**config.mk**
```make
export PLATFORM = ihp-sg13g2
export DESIGN_NAME = window_event_counter
export DESIGN_NICKNAME = d
export VERILOG_FILES = /design/src/rtl/window_event_counter_pkg.sv /design/src/rtl/window_event_counter_sat_counter.sv /design/src/rtl/window_event_counter.sv
export SDC_FILE = /design/constraint.sdc
export NUM_CORES = 1
export LEC_CHECK = 0
export BUFFER_PORTS_ARGS = -buffer_cell sg13g2_buf_2
export CAP_MARGIN = 10
export CORE_MARGIN = 20
export CORE_UTILIZATION = 40
export CTS_CLUSTER_SIZE = 8
export DETAILED_ROUTE_END_ITERATION = 10
export MAX_ROUTING_LAYER = Metal4
export PLACE_DENSITY_LB_ADDON = 0.12
export SETUP_SLACK_MARGIN = 0.4
export SYNTH_ARGS = -nofsm -noshare
export SYNTH_HDL_FRONTEND = slang
export SYNTH_SLANG_ARGS = --single-unit
```
**constraint.sdc**
```tcl
create_clock -name clk -period 1.5 [get_ports clk]
set_clock_uncertainty 0.2 [all_clocks]
set_input_delay 0.225 -clock clk [delete_from_list [all_inputs] [get_ports clk]]
set_output_delay 0.225 -clock clk [all_outputs]
set_load 0.05 [all_outputs]
```
**src/rtl/window_event_counter_pkg.sv**
```systemverilog
// rtl/window_event_counter_pkg.sv - shared types and default widths for the window event counter
package window_event_counter_pkg;

    typedef enum logic {
        IDLE = 1'b0,
        RUN  = 1'b1
    } state_t;

    localparam int CNT_W_DEF  = 4;
    localparam int WIN_W_DEF  = 8;
    localparam int DROP_W_DEF = 4;

endpackage

```
**src/rtl/window_event_counter_sat_counter.sv**
```systemverilog
// rtl/window_event_counter_sat_counter.sv - saturating up-counter with synchronous clear
module sat_counter
    import window_event_counter_pkg::*;
#(
    parameter int W = CNT_W_DEF
) (
    input  logic         clk,
    input  logic         rst,
    input  logic         inc,
    input  logic         clr,
    output logic [W-1:0] value,
    output logic         sat
);

    // sat flags that the counter sits at its ceiling, so a further inc is lost
    assign sat = &value;

    // clear wins over increment; increments at the ceiling are ignored
    always_ff @(posedge clk or posedge rst) begin
        if (rst) begin
            value <= '0;
        end else if (clr) begin
            value <= '0;
        end else if (inc && !sat) begin
            value <= value + 1'b1;
        end
    end

endmodule

```
**src/rtl/window_event_counter.sv**
```systemverilog
// rtl/window_event_counter.sv - counts event pulses per programmable window, one-entry result holding register
module window_event_counter
    import window_event_counter_pkg::*;
#(
    parameter int CNT_W  = CNT_W_DEF,
    parameter int WIN_W  = WIN_W_DEF,
    parameter int DROP_W = DROP_W_DEF
) (
    input  logic              clk,
    input  logic              rst,
    input  logic              en,
    input  logic [WIN_W-1:0]  win_len,
    input  logic              evt_in,
    output logic              out_valid,
    input  logic              out_ready,
    output logic [CNT_W-1:0]  out_count,
    output logic              out_sat,
    output logic [DROP_W-1:0] drop_cnt,
    output logic              busy
);

    state_t             state;
    logic [WIN_W-1:0]   len;
    logic [WIN_W-1:0]   cyc;
    logic               win_sat;

    logic [CNT_W-1:0]   evt_val;
    logic               evt_full;
    logic               drop_full;

    logic               in_run;
    logic               last;
    logic               restart;
    logic               evt_clr;
    logic               evt_inc;
    logic               can_load;
    logic               drop_inc;
    logic [CNT_W-1:0]   commit_count;
    logic               commit_sat;

    assign in_run   = (state == RUN);
    assign last     = in_run && (cyc == (len - WIN_W'(1)));
    assign restart  = en && (win_len != '0);
    // a new window begins either from IDLE or back-to-back at a window end
    assign evt_clr  = (!in_run && restart) || last;
    assign evt_inc  = in_run && evt_in;
    assign can_load = !out_valid || out_ready;
    assign drop_inc = last && !can_load && !drop_full;

    // the last-cycle event is folded into the committed result directly
    assign commit_count = evt_val + CNT_W'(evt_in && !evt_full);
    assign commit_sat   = win_sat || (evt_in && evt_full);

    sat_counter #(.W(CNT_W)) u_evt_cnt (
        .clk   (clk),
        .rst   (rst),
        .inc   (evt_inc),
        .clr   (evt_clr),
        .value (evt_val),
        .sat   (evt_full)
    );

    sat_counter #(.W(DROP_W)) u_drop_cnt (
        .clk   (clk),
        .rst   (rst),
        .inc   (drop_inc),
        .clr   (1'b0),
        .value (drop_cnt),
        .sat   (drop_full)
    );

    // window sequencing: latch length, advance cycle counter, restart or idle at window end
    always_ff @(posedge clk or posedge rst) begin
        if (rst) begin
            state   <= IDLE;
            busy    <= 1'b0;
            len     <= '0;
            cyc     <= '0;
            win_sat <= 1'b0;
        end else begin
            unique case (state)
                IDLE: begin
                    if (restart) begin
                        state   <= RUN;
                        busy    <= 1'b1;
                        len     <= win_len;
                        cyc     <= '0;
                        win_sat <= 1'b0;
                    end
                end
                RUN: begin
                    if (last) begin
                        if (restart) begin
                            len     <= win_len;
                            cyc     <= '0;
                            win_sat <= 1'b0;
                        end else begin
                            state   <= IDLE;
                            busy    <= 1'b0;
                        end
                    end else begin
                        cyc <= cyc + 1'b1;
                        if (evt_in && evt_full) begin
                            win_sat <= 1'b1;
                        end
                    end
                end
                default: begin
                    state <= IDLE;
                    busy  <= 1'b0;
                end
            endcase
        end
    end

    // holding register: load on commit when free or being drained, otherwise drain on accept
    always_ff @(posedge clk or posedge rst) begin
        if (rst) begin
            out_valid <= 1'b0;
            out_count <= '0;
            out_sat   <= 1'b0;
        end else if (last && can_load) begin
            out_valid <= 1'b1;
            out_count <= commit_count;
            out_sat   <= commit_sat;
        end else if (out_valid && out_ready) begin
            out_valid <= 1'b0;
        end
    end

endmodule

```
# Yosys cells after proc, flatten, opt, wreduce, memory -nomap -nowiden
# Index checks and enable logic that the tools add are counted.
[totals]
n_memories = 0
word_cells = 68
mem_bits_rw = 0
register_bits = 33
latchBits = 0
rom_bits = 0
in_bits = 13
output_inout_bits = 11
[classes]
magnitude_cmp = 0
mux = 21
bitwise_logic = 1
addsub = 5
n_reduce_logical = 26
shift = 0
multipliers = 0
eq_ne = 5
div_mod_pow = 0
[op_table]
columns = ["cell", "n"]
rows = [
  ["2-to-1 mux 8 bit", 4],
  ["case mux 8 bit (2 select lines)", 2],
  ["logical AND 1 bit", 12],
  ["2-to-1 mux 1 bit", 10],
  ["adder 4 x 1 -> 4 bit (second input constant)", 2],
  ["adder 8 x 1 -> 8 bit (second input constant)", 1],
  ["== test 8 bit", 1],
  ["2-to-1 mux 4 bit", 2],
  ["AND reduction 4 bit", 2],
  ["nonzero test 8 bit", 1],
  ["subtractor 8 x 1 -> 8 bit (second input constant)", 1],
  ["case mux 1 bit (2 select lines)", 3],
  ["zero test 1 bit", 5],
  ["adder 4 x 1 -> 4 bit", 1],
  ["!= test 2 bit (second input constant)", 2],
  ["nonzero test 2 bit", 2],
  ["logical OR 1 bit", 3],
  ["!= test 3 x 1 -> 1 bit (second input constant)", 1],
  ["AND reduction 3 bit", 1],
  ["!= test 2 x 1 -> 1 bit (second input constant)", 1],
  ["inverter 1 bit", 1],
]

# Depth between registers and ports, before layout
# Gate-level depths: netlist (run 1).
[logic_depth]
depth_word = 6
ltp_mapped = 9
ltp_nobuf = 7

# By module
# Synthesis (run 1) repeated with hierarchy kept, for this count alone.
[unflattened]
hier_cells = 214
area_unflattened_um2 = 3561.7
[modules_own_cells]
columns = ["mod", "area_per_inst_um2", "instances", "seq_area_each_um2", "cells_per_inst"]
rows = [
  ["window_event_counter", 2835.9, 1, 1224.7, 170],
  ["sat_counter", 362.9, 2, 196.0, 22],
]

# Worst setup path after synthesis (run 1)
# Ideal clock, no wire load.
[synth_path]
path_kind = "reg2reg"
from = "reg len[0]"
to = "reg u_drop_cnt.value[2]"
path_stages_with_launch = 9
setup_time_ns = 0.121
synth_period_minus_slack_ns = 1.551
t_arrival_ns = 1.230
slack_ns = -0.051
n_path_buf = 1
required_time_ns = 1.179
cell_sequence = "dfrbpq_1 or4_1 nor4_2 a21oi_1 a21oi_2 and3_1 buf_8 nand4_1 mux2_1"
[synth_via]
elab_chain_len = 6
[synth_lines]
columns = ["item", "line", "text"]
rows = [
  ["from (decl)", "window_event_counter.sv:23", "logic [WIN_W-1:0] len;"],
  ["from (signal assigned)", "window_event_counter.sv:86", "len <= win_len;"],
  ["from (signal assigned)", "window_event_counter.sv:94", "len <= win_len;"],
  ["subtractor 8 x 1 -> 8 bit", "window_event_counter.sv:42", "assign last = in_run && (cyc == (len - WIN_W'(1)));"],
  ["== test 8 bit", "window_event_counter.sv:42", ""],
  ["logical AND 1 bit", "window_event_counter.sv:42", ""],
  ["logical AND 1 bit (2 in series)", "window_event_counter.sv:48", "assign drop_inc = last && !can_load && !drop_full;"],
  ["logical AND 1 bit", "window_event_counter_sat_counter.sv:24", "end else if (inc && !sat) begin"],
  ["to (signal assigned)", "window_event_counter_sat_counter.sv:25", "value <= value + 1'b1;"],
  ["to (decl)", "window_event_counter_sat_counter.sv:11", "output logic [W-1:0] value,"],
]
# No other way between the ends.
# A chain may end at the register's enable or synchronous reset.

# Worst setup path after layout (run 1)
[layout_path]
from = "reg len[3]"
to = "reg out_count[0]"
[layout_via]
elab_chain_len = 4
[layout_lines]
columns = ["item", "line", "text"]
rows = [
  ["subtractor 8 x 1 -> 8 bit", "window_event_counter.sv:42", ""],
  ["== test 8 bit", "window_event_counter.sv:42", ""],
  ["logical AND 1 bit", "window_event_counter.sv:42", ""],
  ["logical AND 1 bit", "window_event_counter.sv:122", "end else if (last && can_load) begin"],
  ["to (signal assigned)", "window_event_counter.sv:124", "out_count <= commit_count;"],
  ["to (decl)", "window_event_counter.sv:16", "output logic [CNT_W-1:0] out_count,"],
]
# No other way between the ends.

==> run metrics, run 1 <==
TAP cells 0; cell count after synthesis 200; Tot GR Track Use 0.0725; sequential share of the synthesized area 0.501; failing checks negative setup slack; Internal around 0.0023 W; Syn Std Cell Area about 3200 um2; post-route setup TNS -1.26 ns; CP Data Arrival Time 1.49 ns; root buffer cell buf_4; post-place instance area 3570 um2; ratio of cells with drive above 1 in the final layout 0.231; FF-to-FF path depth 8; Die H ~130 um; Yosys reg bits 33; Hold WS 0.0462 ns; first-pass GRT wire length between 9000 and 10000 um; Gate power share 0.338; headroom to the max-slew limit 0.901; I/O pins 24; wire length per cell ~22 um; sequential share of power 0.525; die width between 100 and 150 um; vias in the first global route ~1600; switching portion of total power 0.298; Slew @ Worst Pin between 0.2 and 0.25 ns; Worst Setup Slack, final -0.0824 ns; post-DP HPWL about 4400 um; Period minus WS final around 1.6 ns; Synth-to-Final Area Change 24.7%; gr ovfl total 0; CTS tree built; starting density of the core 0.416; worst hold path type in2reg; Top FF cell, synth dfrbpq_1; # rows 23; Max Freq around 0.63 GHz; Filler Cell Count ~450; RSZ-0062 raised after global routing true; clk sinks 33; Post-synth top cells dfrbpq_1, o21ai_1, nor2_1; Max Slew Vio Count 0; pwr/cell area approximately 830 nW/um2; outcome finished with violations; crit start category flip-flop; post-synth top area share 0.501; wirelength, routed a little under 6000 um; Die ar. 16900 um2; H-tree depth 3; sw power 0.000993 W; Antenna Nets Post-Route 0; Final Cell Area between 4000 and 5000 um2; Critical Path Fanout Max 5; cell taking the most area after synthesis dfrbpq_1; total core area approximately 7800 um2; Num CTS Buffers 9; deepest clock path buffer count 2; Final Power about 0.0033 W; initial antenna violation count 0; NumNets Final roughly 280; Setup CP Type reg2reg; final worst-path cycle share 1.05; YS warnings 1; Area contributors post-synth dfrbpq_1, o21ai_1, nor2_1, mux2_1, inv_1; Pre-antenna DRT Iters 4; largest net degree at the start of global routing 9; Setup Viol. Count Final 28; max-fanout violation count 0; I/O Buffers 23; post-synth cell types 29; via count 1557; syn_area_per_cell between 15 and 20 um2; Critical Path RT between 1 and 1.5 ns; Hold Path Stages 3; static leakage 256 nW; Initial DRC Count between 40 and 50; latest clock arrival within the worst-skew pair roughly 0.22 ns; Placer Congestion between 0.6 and 0.7; DRC 0; Via density roughly 5.8; peak supply drop roughly 20000 uV; clock share of power 0.136; Clk pin slew, worst setup/hold paths around 0.040 ns; Syn Nets 213; crit end category flip-flop; final hold vios 0; max-cap violations 0; Ant. Diodes 0
[logic make-up after synthesis]
family	count (synthesis)	share of synthesized area
simple gates	76	0.218
buf+inv	26	0.0596
compound gates	51	0.149
flops	33	0.501
xor+xnor	6	0.0270
mux	8	0.0450
[what timing repair did]
action                                  CTS  global route
pin swaps                                 1             6
hold buffers                              9             0
gates resized for setup                   7            13
endpoints found under the setup margin   33            34
endpoints found under the hold margin     8             0
setup buffers                             2             1
[state kept, by name, indices dropped and copies added, names as in the netlist]
signal / cells
u_evt_cnt.value: 4
win_sat: 1
len: 8
in_run: 1
out_valid: 1
u_drop_cnt.value: 4
busy: 1
out_count: 4
cyc: 8
out_sat: 1
[path summary, 6_finish.rpt]
check | start | end | slack (ns)
min reg2reg | win_sat$_DFFE_PP0P_ | win_sat$_DFFE_PP0P_ | 0.09
min in group asynchronous | rst | win_sat$_DFFE_PP0P_ | 0.06
max in group asynchronous | rst | cyc[7]$_DFF_PP0_ | 0.72
max reg2reg | len[3]$_DFFE_PP0P_ | out_count[0]$_DFFE_PP0P_ | -0.08
min | en | len[5]$_DFFE_PP0P_ | 0.05
max | len[3]$_DFFE_PP0P_ | out_count[0]$_DFFE_PP0P_ | -0.08
[area by class of cell]
class                           instances  area [um2]  area share
Clock buffer                            9         131      0.0325
Inverter                               20         111      0.0275
Clock inverter                          7        38.1     0.00947
Sequential cell                        33        1620       0.403
Multi-Input combinational cell        141        1470       0.364
Timing Repair Buffer                   58         657       0.163
[worst max-delay path, stage by stage, from the launching register on]
cell,delay [ns]
dfrbpq_2,0.18
or4_1,0.27
nor3_2,0.13
o21ai_1,0.09
a21oi_2,0.10
buf_1,0.09
and2_1,0.09
and2_2,0.14
mux2_1,0.17
[stage by stage]
step,util,setup slack (ns),instances
after floorplan,-,-0.0118,200
after global placement,0.460,-0.0514,240
after detailed placement,0.460,-0.0600,240
after CTS,0.506,-0.0589,267
after global routing,0.518,-0.151,268
final,0.518,-0.0824,268
[routing by layer]
| layer | vias to the layer above | GRT usage | routed length, um |
|---|---|---|---|
| Metal5 | - | - | 0 |
| Metal4 | 0 | 0.000277 | 117 |
| Metal3 | 31 | 0.0871 | 2720 |
| Metal2 | 683 | 0.125 | 3100 |
| Metal1 | 843 | - | - |
[power by group through the flow]
stage	Combinational, W	Clock, W	Sequential [W]
2_1_floorplan	0.000648	0	0.00186
3_3_place_gp	0.00100	0	0.00175
3_5_place_dp	0.00103	0	0.00176
4_1_cts	0.00107	0.000465	0.00175
5_1_grt	0.00124	0.000509	0.00178
6_report	0.00113	0.000453	0.00175
[layout by cell type (no fill, tap or decap), types with 9 or more instances in the layout]
cell type / count
buf_2: 28
o21ai_1: 33
nor2_1: 20
dlygate4sd3_1: 9
dfrbpq_1: 30
buf_4: 9
buf_1: 16
inv_1: 26
No activity file was read; power rests on OpenSTA's default activity.
==> run 2, diff against run 1 <==
--- a/config.mk
+++ b/config.mk
@@ -5,6 +5,7 @@
 export SDC_FILE = /design/constraint.sdc
 export NUM_CORES = 1
 export LEC_CHECK = 0
+export ABC_AREA = 1
 export BUFFER_PORTS_ARGS = -buffer_cell sg13g2_buf_2
 export CAP_MARGIN = 10
 export CORE_MARGIN = 20
==> run 2 against run 1 <==
The run still ends with negative setup slack unresolved. Total power up 7.0%. Die area down 1.4%. Cell count rose by 19%. Synthesized cell count grew 7.0%. First-iteration DRC count rose by 25%. Via count up 8.8%. Critical path depth up 7. Fmax shrank 12%. Combinational power rose by 17%. Count of clock-buffer cells in the layout is the same.
==> run metrics, run 2 <==
worst hold path type in2reg; Worst Setup Slack, final -0.299 ns (-0.216 ns); vias in the first global route 1734 (+5.8%); Global Route Metal3 Usage 0.0855 (-0.00158); total core area 7340 um2 (-5.4%); Top FF cell, synth dfrbpq_1; latest clock arrival within the worst-skew pair 0.22 ns (about the same); post-synth top area share 0.511 (+0.0106); FF-to-FF Start len[0]$_DFFE_PP0P_; Metal4 GRT Util 0.00259 (+0.00231); Syn Std Cell Area 3160 um2 (-2.1%); Max Slew Vio Count 0 (unchanged); post-synth cell types 24 (-17%); gr busiest metal Metal2; clk sinks 33 (unchanged); die width 129 um (-0.72%); # rows 22 (-4.3%); Synth-to-Final Area Change 33.5%; outcome finished with violations; Die ar. 16600 um2 (-1.4%); most common cell after layout, fill and taps aside buf_1; pwr/cell area 844 nW/um2 (+2.1%); H-tree depth 3 (unchanged); I/O Buffers 23 (unchanged); YS warnings 1 (unchanged); final hold vios 0 (unchanged); pre-CTS setup slack -0.256 ns (-0.196 ns); Syn Nets 227 (+6.6%); I/O pins 24 (unchanged); Pre-antenna DRT Iters 4 (unchanged); Yosys reg bits 33 (unchanged); Initial DRC Count 60 (+25%); wirelength, routed 6180 um (+4.1%); top flop regs cyc x8, len x8; Filler Cell Count 430 (-5.1%); peak supply drop 6930 uV (-66%); Setup Viol. Count Final 33 (+18%); Period minus WS final 1.80 ns (+0.216 ns); max-cap violations 0 (unchanged); crit end category flip-flop; final worst-path cycle share 1.20 (+0.144); Area contributors post-synth dfrbpq_1, nand2_1, nor2_1, inv_1, o21ai_1; Post-synth top cells dfrbpq_1, nand2_1, nor2_1; Metal2 capacity usage during global routing 0.143 (+0.0180); via count 1694 (+8.8%); critical hold path startpoint win_len[6]; DRC 0 (unchanged); failing checks negative setup slack; cell count after synthesis 214 (+7.0%); static leakage 216 nW (-16%); first-pass GRT wire length 10100 um (+3.4%); NumNets Final 328 (+19%); Num CTS Buffers 9 (unchanged); ratio of cells with drive above 1 in the final layout 0.234 (+0.00303); max-fanout violation count 0 (unchanged); gr ovfl total 0 (unchanged); initial antenna violation count 0 (unchanged); cell taking the most area after synthesis dfrbpq_1; deepest clock path buffer count 2 (unchanged); RSZ-0062 raised after global routing true; headroom to the max-slew limit 0.901 (about the same); post-DP HPWL 4600 um (+4.8%); crit path from len[0]$_DFFE_PP0P_; Via density 5.29 (-8.9%); syn_area_per_cell 14.8 um2 (-8.5%); Clk pin slew, worst setup/hold paths 0.04 ns (about the same); CP Data Arrival Time 1.70 ns (+0.21 ns); root buffer cell buf_4; Max Freq 0.556 GHz (-12%); starting density of the core 0.430 (+0.0145); Placer Congestion 0.609 (-5.3%); Critical Path Fanout Max 4 (-1); Critical Path RT 1.40 ns (about the same); crit start category flip-flop; TAP cells 0 (unchanged); Setup CP Type reg2reg; sequential share of the synthesized area 0.511 (+0.0106); Hold WS 0.0389 ns (-0.00734 ns); most frequent cells in the layout buf_1, inv_1, nand2_1, dfrbpq_1, buf_2; largest net degree at the start of global routing 9 (unchanged); Ant. Diodes 0 (unchanged); Die H 129 um (-0.72%); Slew @ Worst Pin 0.248 ns (-0.000960 ns); CTS tree built; Antenna Nets Post-Route 0 (unchanged); wire length per cell 19.3 um (-13%); Tot GR Track Use 0.0779 (+0.00535)
[run 2: cell count changes in the layout (fill, tap and decap cells not counted), sizes merged, moves of 4 or more]
cell         change
and2             -7
and3             -4
buf             +39
dlygate4sd3      -5
inv             +10
mux2             -6
nand2           +27
nand3            +6
nor2            +13
nor2b            -4
nor4             -4
o21ai           -15
xnor2            +5
[run 2: through the flow]
stage / TNS, ns / power, W / cell area, um2 / std cells / utilization
after global placement: -5.32 / 0.00299 / 3740 / 286 / 0.509
after CTS: -6.12 / 0.00355 / 4190 / 317 / 0.570
final: -7.49 / 0.00356 / 4220 / 320 / 0.575
after floorplan: -1.45 / 0.00260 / 3170 / 214 / -
after global routing: -12.03 / 0.00379 / 4220 / 320 / 0.575
after detailed placement: -6.32 / 0.00300 / 3740 / 286 / 0.509
[run 2: area by class of cell]
| class | instances | area (um2) | share of cell area |
|---|---|---|---|
| Clock buffer | 9 | 131 | 0.0310 |
| Clock inverter | 7 | 38.1 | 0.00903 |
| Inverter | 30 | 171 | 0.0404 |
| Multi-Input combinational cell | 149 | 1440 | 0.342 |
| Sequential cell | 33 | 1620 | 0.384 |
| Timing Repair Buffer | 92 | 818 | 0.194 |
[run 2: final timing paths]
check                                                  end  slack, ns  cells past startpoint
max                                       cyc[7]$_DFF_PP0_      -0.30                     15
min                                     len[6]$_DFFE_PP0P_       0.04                      4
max reg2reg                               cyc[7]$_DFF_PP0_      -0.30                     15
min reg2reg                u_drop_cnt.value[3]$_DFFE_PP0P_       0.10                      1
max in group asynchronous         out_count[0]$_DFFE_PP0P_       0.72                      3
min in group asynchronous               len[6]$_DFFE_PP0P_       0.06                      2
[run 2: logic make-up (layout without fill, tap and decap cells)]
group	count (synthesis)	count (layout)	synth area share
muxes	2	2	0.0115
xor gates and xnor gates	11	11	0.0505
AOI/OAI and AO/OA	36	36	0.106
and+or+nand+nor	100	100	0.262
DFF	33	33	0.511
buffers and inverters	32	138	0.0591
[run 2: metal layers]
metal | vias to the layer above | wire, um | part of all wire
Metal1 | 926 | - | -
Metal2 | 727 | 3260 | 0.53
Metal3 | 41 | 2630 | 0.43
Metal4 | 0 | 283 | 0.046
Metal5 | - | 0 | 0
[run 2: what timing repair did]
item,CTS,global route
pin swaps,8,4
hold buffers,4,0
setup buffers,11,3
endpoints found under the setup margin,33,33
endpoints found under the hold margin,4,0
gates resized for setup,28,4
[run 2: power breakdown]
group | total [W] | internal, W | switching [W]
combinational | 0.00132 | 0.000578 | 0.000740
clock | 0.000448 | 0.000233 | 0.000214
sequential | 0.00180 | 0.00166 | 0.000135
total | 0.00356 | 0.00247 | 0.00109
[run 2: worst max-delay path, stage by stage (launching register included)]
cell	delay (ns)
dfrbpq_2	0.19
nor2_2	0.09
nand3_1	0.17
buf_1	0.11
nand2_1	0.04
nand2_1	0.06
xnor2_1	0.11
nand2_2	0.05
nor2_2	0.04
nand2_2	0.05
nand4_1	0.14
nor3_2	0.16
nand3_1	0.13
nand2_1	0.05
nand3_1	0.06
nand2_1	0.04
==> run 3, diff against run 2 <==
==> constraint.sdc (replaced) <==
create_clock -name clk -period 1.5 [get_ports clk]
set_clock_uncertainty 0.2 [all_clocks]
set_input_delay 0.3 -clock clk [delete_from_list [all_inputs] [get_ports clk]]
set_output_delay 0.3 -clock clk [all_outputs]
set_load 0.05 [all_outputs]
==> run 3 against run 2 <==
The run still ends with negative setup slack unresolved. Sequential share of layout area rose by 0.75 points. Via count decreased by 5.5%. Total power fell by 1.4%. Sequential cell count stayed put. Wire length decreased by 5.4%. Critical path depth unchanged. Fmax fell by 0.83%. First-iteration DRC count shrank 18%. Combinational power fell by 4%. Sequential power is essentially flat. Critical path type unchanged.
==> run metrics, run 3 (synthesis results as in run 2) <==
cts hold-fix bufs 0 (-4); largest net degree at the start of global routing 9 (unchanged); Critical Path Fanout Max 4 (unchanged); Final Cell Area 4150 um2 (-1.6%); fin cells 315 (-1.6%); Clk pin slew, worst setup/hold paths 0.04 ns (about the same); CP Data Arrival Time 1.71 ns (about the same); Die ar. 16600 um2 (unchanged); Max Freq 0.551 GHz (-0.83%); vias in the first global route 1674 (-3.5%); Setup CP Type reg2reg; crit start category flip-flop; Slew @ Worst Pin 0.240 ns (-0.00761 ns); final hold vios 0 (unchanged); critical hold path startpoint win_len[0]; crit path from len[0]$_DFFE_PP0P_; CTS tree built; root buffer cell buf_4; RSZ-0062 raised after global routing true; die width 129 um (unchanged); pwr/cell area 845 nW/um2 (+0.18%); Synth-to-Final Area Change 31.4%; Antenna Nets Post-Route 0 (unchanged); Metal3 wire len 2690 um (+2.1%); static leakage 222 nW (+2.6%); FF-to-FF Start len[0]$_DFFE_PP0P_; ratio of cells with drive above 1 in the final layout 0.232 (-0.00263); post-DP HPWL 4380 um (-4.6%); starting density of the core 0.430 (unchanged); first-pass GRT wire length 9660 um (-4.6%); wirelength, routed 5850 um (-5.4%); Tot GR Track Use 0.0742 (-0.00365); max-cap violations 0 (unchanged); Slowest cell on crit path dfrbpq_2; crit-path max cell delay 0.19 ns (about the same); deepest clock path buffer count 2 (unchanged); Period minus WS final 1.81 ns (+0.0150 ns); most frequent cells in the layout buf_1, inv_1, nand2_1, dfrbpq_1, buf_2; DR WL Metal4 73 um (-74%); Worst Setup Slack, final -0.314 ns (-0.0150 ns); Placer Congestion 0.612 (+0.53%); Num CTS Buffers 9 (unchanged); failing checks negative setup slack; outcome finished with violations; Die H 129 um (unchanged); CP Buf/Inv Count 3 (+2); area occupied by multi-input gates 1390 um2 (-3.6%); register area 1630 um2 (+0.34%); crit-path cells nor2_2 -> nand4_1 -> buf_2 -> nand2_1 -> nand2_1 -> xnor2_1 -> nor2b_2 -> nand2_2 -> nand4_1 -> nor3_2 -> buf_1 -> inv_2 -> o21ai_1 -> nand3_1 -> o21ai_1; initial antenna violation count 0 (unchanged); TAP cells 0 (unchanged); DRT Metal2 WL 3080 um (-5.5%); total core area 7340 um2 (unchanged); Max Slew Vio Count 0 (unchanged); latest clock arrival within the worst-skew pair 0.22 ns (about the same); via count 1601 (-5.5%); Via density 5.08 (-4.0%); Final Power 0.00351 W (-1.4%); peak supply drop 9340 uV (+35%); worst hold path type in2reg; clk sinks 33 (unchanged); I/O Buffers 23 (unchanged); NumNets Final 323 (-1.5%); crit end category flip-flop; top flop regs cyc x8, len x8; Post-Place Cells 286 (unchanged); post-route setup TNS -6.99 ns (+0.503 ns); pre-CTS setup slack -0.269 ns (-0.0128 ns); delay-heaviest family, CP simple AND/OR/NAND/NOR gates; most common cell after layout, fill and taps aside buf_1; gr ovfl total 0 (unchanged); wire length per cell 18.6 um (-3.9%); headroom to the max-slew limit 0.904 (+0.00304); Pre-antenna DRT Iters 4 (unchanged); Ant. Diodes 0 (unchanged); # rows 22 (unchanged); DRC 0 (unchanged); Critical Path RT 1.40 ns (about the same); Filler Cell Count 423 (-1.6%); Initial DRC Count 49 (-18%); final worst-path cycle share 1.21 (+0.0100); H-tree depth 3 (unchanged); max-fanout violation count 0 (unchanged); Setup Viol. Count Final 32 (-3.0%); post-place instance area 3750 um2 (+0.39%); I/O pins 24 (unchanged)
run 3: changes by cell type in the layout (fill, tap and decap cells not counted), moves of 3 or more:
cell,delta
a21oi_1,+5
a21oi_2,-5
dfrbpq_1,-3
nor2_2,-8
dfrbpq_2,+3
buf_1,-9
buf_4,+7
nor2_1,+8
dlygate4sd3_1,-4
run 3: worst min-delay path, stage by stage:
cell	delay (ns)
buf_2	0.06
nor2_1	0.06
a21oi_1	0.03
run 3: path summary, 6_finish.rpt:
| kind | endpoint | slack (ns) | cells after the start |
|---|---|---|---|
| min in group asynchronous | u_drop_cnt.value[0]$_DFFE_PP0P_ | 0.14 | 2 |
| min reg2reg | busy$_DFFE_PP0P_ | 0.10 | 2 |
| max in group asynchronous | len[1]$_DFFE_PP0P_ | 0.62 | 4 |
| min | len[0]$_DFFE_PP0P_ | 0.07 | 3 |
| max | cyc[5]$_DFF_PP0_ | -0.31 | 15 |
| max reg2reg | cyc[5]$_DFF_PP0_ | -0.31 | 15 |
run 3: metal layers:
layer   global-route usage  up-vias  part of all wire
Metal1                   -      914                 -
Metal2               0.124      675              0.53
Metal3              0.0921       12              0.46
Metal4            0.000862        0             0.012
Metal5                   -        -                 0
run 3: report_power, final:
group / internal (W) / total, W / switching (W)
Clock: 0.000234 / 0.000456 / 0.000222
Combinational: 0.000566 / 0.00127 / 0.000699
Sequential: 0.00166 / 0.00179 / 0.000128
Total: 0.00246 / 0.00351 / 0.00105
run 3: per-stage QoR:
| step | hold slack (ns) | utilization |
|---|---|---|
| 4_1_cts | 0.0595 | 0.541 |
| 3_3_place_gp | 0.0784 | 0.511 |
| 5_1_grt | 0.0588 | 0.565 |
| 6_report | 0.0684 | 0.565 |
| 2_1_floorplan | 0.0798 | - |
| 3_5_place_dp | 0.0881 | 0.511 |
run 3: area by class of cell:
cell class / count / area share
clock inverters: 7 / 0.00917
flip-flops and latches: 33 / 0.391
multi-input cells: 149 / 0.335
clock buffers: 9 / 0.0315
repair buffers: 87 / 0.192
inverters: 30 / 0.0411
run 3: repair_timing:
item                                   CTS  global route
pin swaps                                0             5
setup endpoints to repair               36            40
resized for setup                        6            25
setup buffers                            2            11
endpoints found under the hold margin    0             0
